## src/rtl/pcl.sv

```systemverilog
// Program counter low byte: PCL source select, +1 increment, PCL register,
// pending carry into the high stage and ADL/DB bus drivers.
module pcl #(
  parameter logic [7:0] RESET_PCL = 8'h00
) (
  input  logic       i_clk,
  input  logic       i_reset_n,
  input  logic       i_pcl_pcl,
  input  logic       i_adl_pcl,
  input  logic [7:0] i_adl,
  input  logic       i_i_pc,
  input  logic       i_pch_update,
  input  logic       i_pcl_adl,
  input  logic       i_pcl_db,
  output logic [7:0] o_pcl,
  output logic       o_pclc,
  output logic [7:0] o_adl,
  output logic [7:0] o_db
);

  localparam int unsigned W = 8;

  logic [W-1:0] r_pcl;
  logic         carry;
  logic [W-1:0] pcls;
  logic [W:0]   sum;
  logic [W-1:0] next_pcl;
  logic         wrap;

  // Source select: current PCL has priority over ADL; neither selects zero.
  always_comb begin
    pcls = '0;
    if (i_pcl_pcl) begin
      pcls = r_pcl;
    end else if (i_adl_pcl) begin
      pcls = i_adl;
    end
  end

  always_comb begin
    sum      = {1'b0, pcls} + (W+1)'(i_i_pc);
    next_pcl = sum[W-1:0];
    wrap     = sum[W];
  end

  // A wrap on the same edge the high stage consumes the old carry leaves a new one pending.
  always_ff @(posedge i_clk or negedge i_reset_n) begin
    if (!i_reset_n) begin
      r_pcl <= RESET_PCL;
      carry <= 1'b0;
    end else begin
      r_pcl <= next_pcl;
      if (wrap) begin
        carry <= 1'b1;
      end else if (i_pch_update) begin
        carry <= 1'b0;
      end
    end
  end

  assign o_pcl  = r_pcl;
  assign o_pclc = carry;
  assign o_adl  = i_pcl_adl ? r_pcl : 8'h00;
  assign o_db   = i_pcl_db  ? r_pcl : 8'h00;

endmodule

```

## config.mk

```make
export PLATFORM = asap7
export DESIGN_NAME = pcl
export DESIGN_NICKNAME = d
export VERILOG_FILES = /design/src/rtl/pcl.sv
export SDC_FILE = /design/constraint.sdc
export NUM_CORES = 1
export LEC_CHECK = 0
export BUFFER_PORTS_ARGS = -buffer_cell BUFx4_ASAP7_75t_R
export CAP_MARGIN = 30
export CORE_UTILIZATION = 48
export CORNER = TC
export DETAILED_ROUTE_END_ITERATION = 16
export GPL_ROUTABILITY_DRIVEN = 0
export PLACE_DENSITY_LB_ADDON = 0.15
export SLEW_MARGIN = 5
export SYNTH_ARGS = -nofsm -noshare
export SYNTH_HDL_FRONTEND = slang
export SYNTH_SLANG_ARGS = --single-unit
export TNS_END_PERCENT = 20
```

## constraint.sdc

```tcl
# times in ps, capacitances in fF
create_clock -name i_clk -period 430 [get_ports i_clk]
set_clock_uncertainty 15 [all_clocks]
set_input_delay 64.5 -clock i_clk [delete_from_list [all_inputs] [get_ports i_clk]]
set_output_delay 64.5 -clock i_clk [all_outputs]
set_load 2 [all_outputs]
```

# --- Word-level counts from Yosys, hierarchy flattened ---
# Index checks and enable logic that the tools add are counted.
classes:
  mux: 6
  reduce_logical: 1
  addsub: 1
ops:
  columns: ["op", "count"]
  rows:
  - ["8-bit 2-to-1 mux", 4]
  - ["8-bit by 1-bit adder with 9-bit output", 1]
  - ["1-bit 2-to-1 mux", 2]
  - ["2-bit nonzero test", 1]
word_totals:
  ff_bits: 9
  wordCells: 10
  input_bits: 16
  out_inout_bits: 25

# --- Longest topological paths before layout ---
# Gate-level depths: netlist of the first run.
depth:
  ltp_word: 4
  ltp_mapped: 6
  depth_no_buf: 5

# --- Worst setup path after synthesis of the first run ---
# No wires, ideal clock.
synth_timing:
  kind: "input to register"
  start: "input i_pcl_pcl"
  end: "register carry, in the netlist o_pclc"
  cell_stages: 6
  required_time_ps: 394.1
  setup_time_ps: 20.9
  path_buffers: 1
  arrival_time_ps: 221.5
  setup_slack_ps: 172.5
  cell_sequence: "BUFx6f INVx4 AO32x2 OA21x2 AND4x2 AO32x2"
synth_via:
  elab_chain_len: 3
synth_rtl:
  columns: ["element", "line_no", "text"]
  rows:
  - ["start, declared", "8", "input logic i_pcl_pcl,"]
  - ["8-bit 2-to-1 mux *", "33", "if (i_pcl_pcl) begin"]
  - ["8-bit by 1-bit adder with 9-bit output *", "41", "sum = {1'b0, pcls} + (W+1)'(i_i_pc);"]
  - ["1-bit 2-to-1 mux / 2-bit nonzero test (equally long branches)", null, null]
  - ["end signal, assigned", "50", "carry <= 1'b0;"]
  - ["end signal, assigned", "54", "carry <= 1'b1;"]
  - ["end signal, assigned", "56", "carry <= 1'b0;"]
  - ["end, declared", "24", "logic carry;"]
# Every way passes the cells marked *; elsewhere a longest branch is shown, timed or not.
# A chain may end at the register's enable or synchronous reset.

# --- Worst setup path after layout of the first run ---
# Same ends and word-level chain as after synthesis.

==> impl_metrics.json, run 1 <==
{
  "status": "completed",
  "maximum_vdd_drop_mv": 2.25,
  "synth_xor_xnor_area_share_pct": 10.7,
  "drive_above_1_share_pct": 65.5,
  "cp_data_required_time_ps": 435,
  "synth_warnings": 1,
  "timing_hold_violations_final": 0,
  "io_buffers": 40,
  "synth_compound_area_share_pct": 17.5,
  "layout.core_utilization_pct": 84.0,
  "antennaDiodeCount": 0,
  "fin_tns_setup_ps": 0,
  "wl_m4_um": 27,
  "slew_viol_final": 0,
  "syn_to_final_growth_pct": 59.0,
  "worst_path_dominant_cell_family": "compound AO/OA/AOI/OAI gates",
  "fin_crit_sh_pct": 58.0,
  "wirelength_m2_um": 69,
  "clock_tree.root_cell": "BUFx2_ASAP7_75t_R",
  "worstPathCellList": "BUFx4 > AND2x2 > AO32x2 > OA21x2 > AND4x2 > AO32x2",
  "crit_top_cell": "AO32x2_ASAP7_75t_R",
  "worstSetupStartpointType": "input pin",
  "cts_setup_buffers": 0,
  "core.rowCount": 15,
  "syn-cell-area_um2": 9.24,
  "detailed_place_hpwl_um": 186,
  "routed-wl-m3_um": 108,
  "cp_capture_type": "flip-flop",
  "worstSkewPairLatency_ps": 39,
  "synth.distinct_cells": 20,
  "tritoncts": "built",
  "post-route-min-period_ps": 249,
  "postSynthAreaPerCell_um2": 0.136,
  "layout.filler_cells": 80,
  "p_leak_uw": 0.0129,
  "ff_to_ff_setup_slack_ps": 182,
  "synthCells": 68,
  "worst_slew_margin_rel_pct": 89.4,
  "drc": 0,
  "layout.cells.non_filler": 149,
  "finalNetCount": 136,
  "ctsResizeCount": 0,
  "drt_pass1_iterations": 2,
  "cts.clk_slew.worst_paths_ps": 17,
  "grt_setup_unrepaired": "no",
  "holdBufCountCts": 0,
  "ctsHtreeMaxLevel": 1,
  "cpPeakStageDelay_ps": 41,
  "die_area_um2": 40.8,
  "first_iter_violations": 9,
  "floorplan.initialDensity_pct": 52.8,
  "powerDensity_nw_per_um2": 5290,
  "critPathArrivalTime_ps": 255,
  "pin_slew_with_the_least_headroom_to_its_limit_ps": 33.9,
  "placed_cells_incl_taps": 145,
  "floorplan.die.height_um": 6.39,
  "via_count_of_the_first_global_routing_pass": 815,
  "routed_wl_um": 226,
  "simple_gate_portion_of_the_synthesized_area_pct": 26.7,
  "path_class": "input pin to flip-flop",
  "clockBufferDepth": 2,
  "grt_usage_pct": 7.05,
  "vias_per_cell": 5.49,
  "hold_class": "input pin to async pin",
  "ys_ff_latch": 9,
  "dominant_combinational_cell_family_by_area_after_synthesis": "simple AND/OR/NAND/NOR gates",
  "num_io_pins": 41,
  "final_antenna_net_count": 0,
  "cts_made_buffers": 3,
  "worst-path-max-fanout": 11,
  "max_cap_viols": 0,
  "fp.coreArea_um2": 17.5,
  "globalRoute.totalOverflow": 0,
  "die_w_um": 6.39,
  "tritoncts_num_sinks": 9,
  "max_freq_mhz": 4010,
  "grt_max_degree": 12,
  "setup_viol": 0,
  "synth.yosys.seq_area_share_pct": 36.9,
  "wire_length_of_the_first_global_routing_pass_um": 357,
  "critical_path_cell_with_the_highest_stage_delay": "AND4x2_ASAP7_75t_R",
  "number_of_vias_after_detailed_routing": 818,
  "timing.critical_path.buf_inv": 1,
  "detail_route.wl_per_cell_um": 1.52,
  "synth-adder-area-share_pct": 0
}
[layer usage]
metal / vias to the layer above / track usage [%] / share of wire [%]
M1: 313 / - / -
M2: 413 / 13.0 / 31
M3: 63 / 13.9 / 48
M4: 29 / 4.08 / 12
M5: 0 / 3.86 / 8.8
M6: 0 / 0 / 0
M7: - / 0 / 0
[worst register-to-register path: stages, from the launching register on]
cell,delay [ps]
DFFASRHQNx1_ASAP7_75t_R,61
INVx2_ASAP7_75t_R,16
AO32x2_ASAP7_75t_R,35
OA21x2_ASAP7_75t_R,34
AND4x2_ASAP7_75t_R,42
AO32x2_ASAP7_75t_R,29
[synthesized netlist by cell type]
cell type | instances | area [µm²]
XOR2x2_ASAP7_75t_R | 4 | 0.642
XOR2x1_ASAP7_75t_R | 2 | 0.350
INVx2_ASAP7_75t_R | 3 | 0.175
AND3x1_ASAP7_75t_R | 2 | 0.175
TIEHIx1_ASAP7_75t_R | 1 | 0.0437
NOR2x1_ASAP7_75t_R | 2 | 0.175
AO32x2_ASAP7_75t_R | 2 | 0.262
INVx4_ASAP7_75t_R | 1 | 0.0875
INVx1_ASAP7_75t_R | 7 | 0.306
OA21x2_ASAP7_75t_R | 1 | 0.102
AOI21x1_ASAP7_75t_R | 2 | 0.233
BUFx6f_ASAP7_75t_R | 1 | 0.146
DFFASRHQNx1_ASAP7_75t_R | 9 | 3.41
AND3x2_ASAP7_75t_R | 1 | 0.102
AND5x1_ASAP7_75t_R | 1 | 0.117
AO21x1_ASAP7_75t_R | 1 | 0.0875
AO22x2_ASAP7_75t_R | 1 | 0.146
AO22x1_ASAP7_75t_R | 6 | 0.787
AND2x2_ASAP7_75t_R | 19 | 1.66
AND4x2_ASAP7_75t_R | 2 | 0.233
[cells in the final DEF, fill, tap and decap left out]
master                   count
AND5x1_ASAP7_75t_R           1
AO22x1_ASAP7_75t_R           6
OA21x2_ASAP7_75t_R           1
AO22x2_ASAP7_75t_R           1
INVx2_ASAP7_75t_R            3
AOI21x1_ASAP7_75t_R          2
AND4x2_ASAP7_75t_R           2
TIEHIx1_ASAP7_75t_R          9
INVx1_ASAP7_75t_R            7
XOR2x1_ASAP7_75t_R           2
AO32x2_ASAP7_75t_R           2
INVx4_ASAP7_75t_R            1
XOR2x2_ASAP7_75t_R           4
AND2x2_ASAP7_75t_R          19
BUFx4_ASAP7_75t_R           40
NOR2x1_ASAP7_75t_R           2
AND3x1_ASAP7_75t_R           2
AO21x1_ASAP7_75t_R           1
DFFASRHQNx1_ASAP7_75t_R      9
BUFx2_ASAP7_75t_R            4
AND3x2_ASAP7_75t_R           1
[registers in the layout, indices dropped and copies added (netlist names)]
name    cells
o_pcl       8
o_pclc      1
[power by group]
part           switching, µW  internal, µW
clock network           8.06          9.38
logic                   16.6          20.9
registers               1.17          21.6
total                   25.8          51.9
[cell families after synthesis]
| logic type | after synthesis |
|---|---|
| DFF | 9 |
| AOI/OAI and AO/OA | 13 |
| and+or+nand+nor | 27 |
| other | 1 |
| buffers and inverters | 12 |
| xor gates and xnor gates | 6 |
[final timing paths]
check / from / end / cells after the start
min in group i_clk: i_i_pc / o_pcl[0] / 2
max in group asynchronous: i_reset_n / o_pcl[1] / 1
worst max-delay path: i_pcl_pcl / o_pclc / 6
worst max register to register: o_pcl[0] / o_pclc / 5
worst min-delay path: i_reset_n / o_pcl[0] / 1
worst min register to register: o_pclc / o_pclc / 2
[through the flow]
| stage | hold WS [ps] | instance area [µm²] | setup WS (ps) | total power, µW |
|---|---|---|---|---|
| global route | 6.05 | 14.7 | 178 | 80.5 |
| floorplan | 28.3 | 9.59 | 173 | 43.7 |
| CTS | 7.58 | 14.7 | 182 | 78.3 |
| detailed placement | 51.9 | 14.4 | 140 | 60.9 |
| finish | 7.83 | 14.7 | 181 | 77.7 |
| global placement | 52.0 | 14.4 | 142 | 60.5 |
[area by class of cell]
type / count / area [µm²] / share of cell area (%)
Multi-Input combinational cell: 46 / 5.07 / 34.5
Tap cell: 30 / 0.875 / 5.95
Sequential cell: 9 / 3.41 / 23.2
Inverter: 11 / 0.569 / 3.87
Tie cell: 9 / 0.394 / 2.68
Clock buffer: 4 / 0.292 / 1.98
Timing Repair Buffer: 40 / 4.08 / 27.8
Note: power is estimated with default switching activity, not from simulation.
==> run 2: changes to the inputs <==
--- a/config.mk
+++ b/config.mk
@@ -7,7 +7,7 @@
 export LEC_CHECK = 0
 export BUFFER_PORTS_ARGS = -buffer_cell BUFx4_ASAP7_75t_R
 export CAP_MARGIN = 30
-export CORE_UTILIZATION = 48
+export CORE_UTILIZATION = 44
 export CORNER = TC
 export DETAILED_ROUTE_END_ITERATION = 16
 export GPL_ROUTABILITY_DRIVEN = 0
==> constraint.sdc (replaced) <==
# times in ps, capacitances in fF
create_clock -name i_clk -period 230 [get_ports i_clk]
set_clock_uncertainty 15 [all_clocks]
set_input_delay 34.5 -clock i_clk [delete_from_list [all_inputs] [get_ports i_clk]]
set_output_delay 34.5 -clock i_clk [all_outputs]
set_load 2 [all_outputs]
==> run 2 against run 1 <==
The run now ends with setup timing unresolved; flip-flop and latch count unchanged; final cell count up 13%; global-route usage up 0.17 points; via count up 7.6%; hold slack better by 4.2 ps; core utilization down 0.22 points; combinational power up 130%; die area up 6.2%; sequential power up 87%; critical endpoint unchanged; largest cell class is now buffers.
==> impl_metrics.json, run 2 (synthesized netlist as in run 1, its figures left out) <==
{
  "fp.coreArea_um2": 19.6,
  "number_of_vias_after_detailed_routing": 880,
  "worstSkewPairLatency_ps": 39,
  "worst_path_dominant_cell_family": "compound AO/OA/AOI/OAI gates",
  "clockBufferDepth": 2,
  "failed_checks": "setup timing",
  "cts.clk_slew.worst_paths_ps": 18,
  "via_count_of_the_first_global_routing_pass": 874,
  "die_w_um": 6.58,
  "final_common_cell": "BUFx4_ASAP7_75t_R",
  "cp_data_required_time_ps": 237,
  "maximum_vdd_drop_mv": 2.99,
  "worstPathCellList": "INVx2 > AO32x2 > OA21x2 > AND4x2 > AO32x2",
  "leading_cell_types_in_the_layout_fill_and_taps_excluded": "BUFx4_ASAP7_75t_R (38), AND2x2_ASAP7_75t_R (19), BUFx3_ASAP7_75t_R (12), DFFASRHQNx1_ASAP7_75t_R (9), TIEHIx1_ASAP7_75t_R (9)",
  "cp_capture_type": "flip-flop",
  "worst_slew_margin_rel_pct": 87.3,
  "routed-wl-m3_um": 107,
  "antennaDiodeCount": 0,
  "critPathArrivalTime_ps": 241,
  "setup_slack_of_the_critical_path_after_layout_ps": -3.96,
  "drive_above_1_share_pct": 69.9,
  "floorplan.die.height_um": 6.58,
  "fin_crit_sh_pct": 102,
  "wl_m4_um": 28,
  "floorplan.initialDensity_pct": 47.2,
  "power_uw": 161,
  "slew_viol_final": 0,
  "core.rowCount": 16,
  "wirelength_m2_um": 84,
  "powerDensity_nw_per_um2": 9830,
  "grt_setup_unrepaired": "yes",
  "max_freq_mhz": 4270,
  "hold-worst-slack_ps": 12.1,
  "die_area_um2": 43.3,
  "max_cap_viols": 0,
  "final_antenna_net_count": 0,
  "post-route-min-period_ps": 234,
  "timing.critical_path.buf_inv": 1,
  "crit_top_cell": "AO32x2_ASAP7_75t_R",
  "cts_made_buffers": 3,
  "setup_viol": 2,
  "largest_register_ffs": 8,
  "clock_tree.root_cell": "BUFx2_ASAP7_75t_R",
  "fin_tns_setup_ps": -4.73,
  "status": "finished with violations",
  "worst-path-max-fanout": 5,
  "drt_pass1_iterations": 2,
  "ctsHtreeMaxLevel": 1,
  "num_io_pins": 41,
  "detailed_place_hpwl_um": 198,
  "grt_usage_pct": 7.22,
  "worstSetupStartpointType": "flip-flop",
  "detail_route.wl_per_cell_um": 1.42,
  "routed_wl_um": 239,
  "vias_per_cell": 5.24,
  "timing_hold_violations_final": 0,
  "tritoncts": "built",
  "drc": 0,
  "cpPeakStageDelay_ps": 62,
  "hold_class": "input pin to async pin",
  "first_iter_violations": 14,
  "grt_max_degree": 10,
  "syn_to_final_growth_pct": 77.6,
  "ff_to_ff_setup_slack_ps": -4,
  "tritoncts_num_sinks": 9,
  "finalNetCount": 153,
  "critical_path_cell_with_the_highest_stage_delay": "DFFASRHQNx1_ASAP7_75t_R",
  "pin_slew_with_the_least_headroom_to_its_limit_ps": 40.6,
  "path_class": "flip-flop to flip-flop",
  "p_leak_uw": 0.0154,
  "wire_length_of_the_first_global_routing_pass_um": 380,
  "globalRoute.totalOverflow": 0,
  "io_buffers": 40
}
==> run 2: changes by cell type in the layout (fill, tap and decap cells not counted), sizes merged <==
| cell | previous run | this run |
|---|---|---|
| BUF | 44 | 61 |
==> run 2: through the flow <==
| stage | utilization (%) | instance area (µm²) | cells | setup slack [ps] |
|---|---|---|---|---|
| after floorplan | - | 9.59 | 76 | -15.0 |
| after global placement | 80.4 | 15.7 | 161 | -8.97 |
| after detailed placement | 80.4 | 15.7 | 161 | -10.6 |
| after CTS | 83.0 | 16.3 | 168 | -3.76 |
| after global routing | 83.8 | 16.4 | 168 | -7.21 |
| final | 83.8 | 16.4 | 168 | -3.96 |
==> run 2: worst min-delay path, stage by stage <==
cell and delay, ps:
BUFx2_ASAP7_75t_R 13, BUFx4_ASAP7_75t_R 21, BUFx2_ASAP7_75t_R 30
==> run 2: area by class of cell <==
type / count / area [µm²]
clock buffers: 4 / 0.292
fillers: 96 / 3.18
inverters: 11 / 0.569
multi-input cells: 46 / 5.07
flip-flops and latches: 9 / 3.41
well taps: 32 / 0.933
tie cells: 9 / 0.394
repair buffers: 57 / 5.74
==> run 2: per-layer routing <==
metal  global-route usage (%)  part of all wire [%]
M4                       2.97                    12
M6                          0                     0
M2                       15.0                    35
M3                       13.0                    45
M5                       4.77                   7.9
M7                          0                     0
==> run 2: path summary, 6_finish.rpt <==
kind                                  to  cells after the start          from
max in group asynchronous       o_pcl[4]                      3     i_reset_n
worst max-delay path              o_pclc                      5      o_pcl[0]
min in group i_clk                o_pclc                      3  i_pch_update
worst min-delay path            o_pcl[0]                      3     i_reset_n
worst max register to register    o_pclc                      5      o_pcl[0]
worst min register to register    o_pclc                      2        o_pclc
==> run 2: repair_timing <==
item,in CTS,in global routing
endpoints found under the hold margin,9,0
hold buffers,2,0
setup endpoints to repair,3,9
gates cloned,0,0
pin swaps,0,0
setup buffers,1,0
gates resized for setup,0,4
==> run 2: where the power goes <==
part	leakage, µW	total, µW	internal (µW)	switching (µW)
combinational	0.0137	84.5	50.3	34.2
clock	0.000273	34.3	17.6	16.7
sequential	0.00145	42.6	40.4	2.21
==> run 3: changes to the inputs <==
--- a/config.mk
+++ b/config.mk
@@ -11,6 +11,8 @@
 export CORNER = TC
 export DETAILED_ROUTE_END_ITERATION = 16
 export GPL_ROUTABILITY_DRIVEN = 0
+export HOLD_SLACK_MARGIN = 15.0
+export MAX_ROUTING_LAYER = M5
 export PLACE_DENSITY_LB_ADDON = 0.15
 export SLEW_MARGIN = 5
 export SYNTH_ARGS = -nofsm -noshare
==> run 3 against run 2 <==
The run still ends with setup timing unresolved; clock power barely moved; combinational power is 1% higher; core utilization grew 0.89 points; total power rose by 0.79%; sequential share of layout area fell by 0.22 points; sequential power barely moved; hold slack improved by 11 ps; first-iteration DRC count is 120% higher; worst setup slack worse by 0.14 ps.
==> impl_metrics.json, run 3 (synthesized netlist as in run 1, its figures left out) <==
{
  "status": "finished with violations",
  "failed_checks": "setup timing",
  "timing_hold_violations_final": 0,
  "layout.filler_cells": 90,
  "hold_class": "input pin to flip-flop",
  "combinational_share_of_power_pct": 52.6,
  "post-route-min-period_ps": 234,
  "holdPathStages": 3,
  "path_class": "flip-flop to flip-flop",
  "drive_above_1_share_pct": 70.3,
  "fin_crit_sh_pct": 102,
  "vias_per_cell": 5.28,
  "min_delay_worst_endpoint": "o_pcl[7]",
  "max_cap_viols": 0,
  "grt_max_degree": 10,
  "floorplan.initialDensity_pct": 47.2,
  "tritoncts": "built",
  "crit_top_cell": "AO32x2_ASAP7_75t_R",
  "first_iter_violations": 31,
  "tritoncts_num_sinks": 9,
  "fin_tns_setup_ps": -6.27,
  "core.rowCount": 16,
  "drc": 0,
  "cts.clk_slew.worst_paths_ps": 19,
  "clock_tree.root_cell": "BUFx2_ASAP7_75t_R",
  "setup_viol": 2,
  "setup_slack_of_the_critical_path_after_layout_ps": -4.10,
  "globalRoute.totalOverflow": 0,
  "cpPeakStageDelay_ps": 61,
  "final_common_cell": "BUFx4_ASAP7_75t_R",
  "placedInstanceArea_um2": 15.7,
  "grt_usage_pct": 9.82,
  "worstSetupStartpointType": "flip-flop",
  "max_freq_mhz": 4270,
  "critical_path_cell_with_the_highest_stage_delay": "DFFASRHQNx1_ASAP7_75t_R",
  "timing.critical_path.buf_inv": 1,
  "finalNetCount": 155,
  "syn_to_final_growth_pct": 79.5,
  "seq_power_share_pct": 26.2,
  "dpl_worst_slack_ps": -12.2,
  "wire_length_of_the_first_global_routing_pass_um": 402,
  "worstSkewPairLatency_ps": 39,
  "detailed_place_hpwl_um": 196,
  "slew_viol_final": 0,
  "io_buffers": 40,
  "detail_route.wl_per_cell_um": 1.48,
  "ff_to_ff_setup_slack_ps": -4,
  "pin_slew_with_the_least_headroom_to_its_limit_ps": 41.8,
  "ctsHtreeMaxLevel": 1,
  "final_antenna_net_count": 0,
  "drt_pass1_iterations": 3,
  "grt_setup_unrepaired": "yes",
  "min_from": "i_adl[7]",
  "cp_capture_type": "flip-flop",
  "floorplan.die.height_um": 6.58,
  "reg2reg_to": "o_pclc",
  "maximum_vdd_drop_mv": 3.16,
  "powerDensity_nw_per_um2": 9810,
  "pwr-share-clk_pct": 21.2,
  "fp.coreArea_um2": 19.6,
  "setup.worst_path.start": "o_pcl[0]",
  "die_w_um": 6.58,
  "antennaDiodeCount": 0,
  "power_switching_share_pct": 33.1,
  "cts_made_buffers": 3,
  "worstRegToRegCells": 5,
  "worstReg2RegStart": "o_pcl[0]",
  "leading_cell_types_in_the_layout_fill_and_taps_excluded": "BUFx4_ASAP7_75t_R (36), AND2x2_ASAP7_75t_R (19), BUFx3_ASAP7_75t_R (12), DFFASRHQNx1_ASAP7_75t_R (9), TIEHIx1_ASAP7_75t_R (9)",
  "critPathArrivalTime_ps": 241,
  "worst_slew_margin_rel_pct": 86.9,
  "largest_register_ffs": 8,
  "postLayoutCellArea_um2": 16.6,
  "clockBufferDepth": 2,
  "worst_path_dominant_cell_family": "compound AO/OA/AOI/OAI gates",
  "num_io_pins": 41,
  "via_count_of_the_first_global_routing_pass": 897,
  "routed_wl_um": 252,
  "switchingPower_uw": 53.9,
  "p_leak_uw": 0.0156,
  "number_of_vias_after_detailed_routing": 897,
  "die_area_um2": 43.3,
  "worstPathCellList": "INVx2 > AO32x2 > OA21x2 > AND4x2 > AO32x2",
  "worst-path-max-fanout": 5,
  "cp_data_required_time_ps": 237,
  "power_uw": 163,
  "power_report.internal_total_uw": 109
}
-- run 3: cell types whose count changed in the layout (fill, tap and decap cells not counted) --
cell and delta:
BUFx2_ASAP7_75t_R +2, BUFx4_ASAP7_75t_R -2, BUFx4f_ASAP7_75t_R +2
-- run 3: timing repair --
action,in CTS,in global routing
setup endpoints to repair,3,11
resized for setup,0,6
hold buffers,4,0
pin swaps,0,0
setup buffers,1,0
hold endpoints to repair,10,0
-- run 3: worst reg2reg max path, stage delays in order (launching register included) --
cell,delay (ps)
DFFASRHQNx1_ASAP7_75t_R,61
INVx2_ASAP7_75t_R,12
AO32x2_ASAP7_75t_R,31
OA21x2_ASAP7_75t_R,30
AND4x2_ASAP7_75t_R,40
AO32x2_ASAP7_75t_R,29
-- run 3: per-layer routing --
metal  global-route usage (%)  vias to the layer above  share of wire [%]  wire (µm)
M6                          -                        0                  0          0
M3                       14.4                       60                 49        123
M5                       3.65                        0                5.2         13
M7                          -                        -                  0          0
M1                          -                      352                  -          -
M2                       14.9                      461                 35         88
M4                       4.16                       24                 10         26
-- run 3: cell type report --
| cell class | instances | area [µm²] | area share (%) |
|---|---|---|---|
| Tap cell | 32 | 0.933 | 5.62 |
| Timing Repair Buffer | 59 | 5.92 | 35.7 |
| Sequential cell | 9 | 3.41 | 20.6 |
| Tie cell | 9 | 0.394 | 2.37 |
| Clock buffer | 4 | 0.292 | 1.76 |
| Multi-Input combinational cell | 46 | 5.07 | 30.6 |
| Inverter | 11 | 0.569 | 3.43 |
-- run 3: power by group through the flow --
stage / logic (µW) / registers [µW] / clock network, µW
floorplan: 38.4 / 43.3 / 0
global placement: 79.1 / 43.3 / 0
detailed placement: 79.6 / 43.5 / 0
CTS: 82.5 / 42.6 / 34.6
global route: 88.7 / 42.7 / 37.4
finish: 85.5 / 42.6 / 34.6
-- run 3: how the worst max path moves through the flow --
stage / to / depth (start not counted)
floorplan: o_pclc / 5
global placement: o_pcl[7] / 6
detailed placement: o_pclc / 6
CTS: o_pclc / 5
global route: o_pclc / 5
finish: o_pclc / 5
-- run 3: stage by stage --
| stage | utilization (%) | hold WS [ps] | std cells |
|---|---|---|---|
| 2_1_floorplan | - | -1.66 | 76 |
| 3_3_place_gp | 80.4 | 22.1 | 161 |
| 3_5_place_dp | 80.4 | 22.2 | 161 |
| 4_1_cts | 83.8 | 21.8 | 170 |
| 5_1_grt | 84.7 | 21.6 | 170 |
| 6_report | 84.7 | 23.4 | 170 |
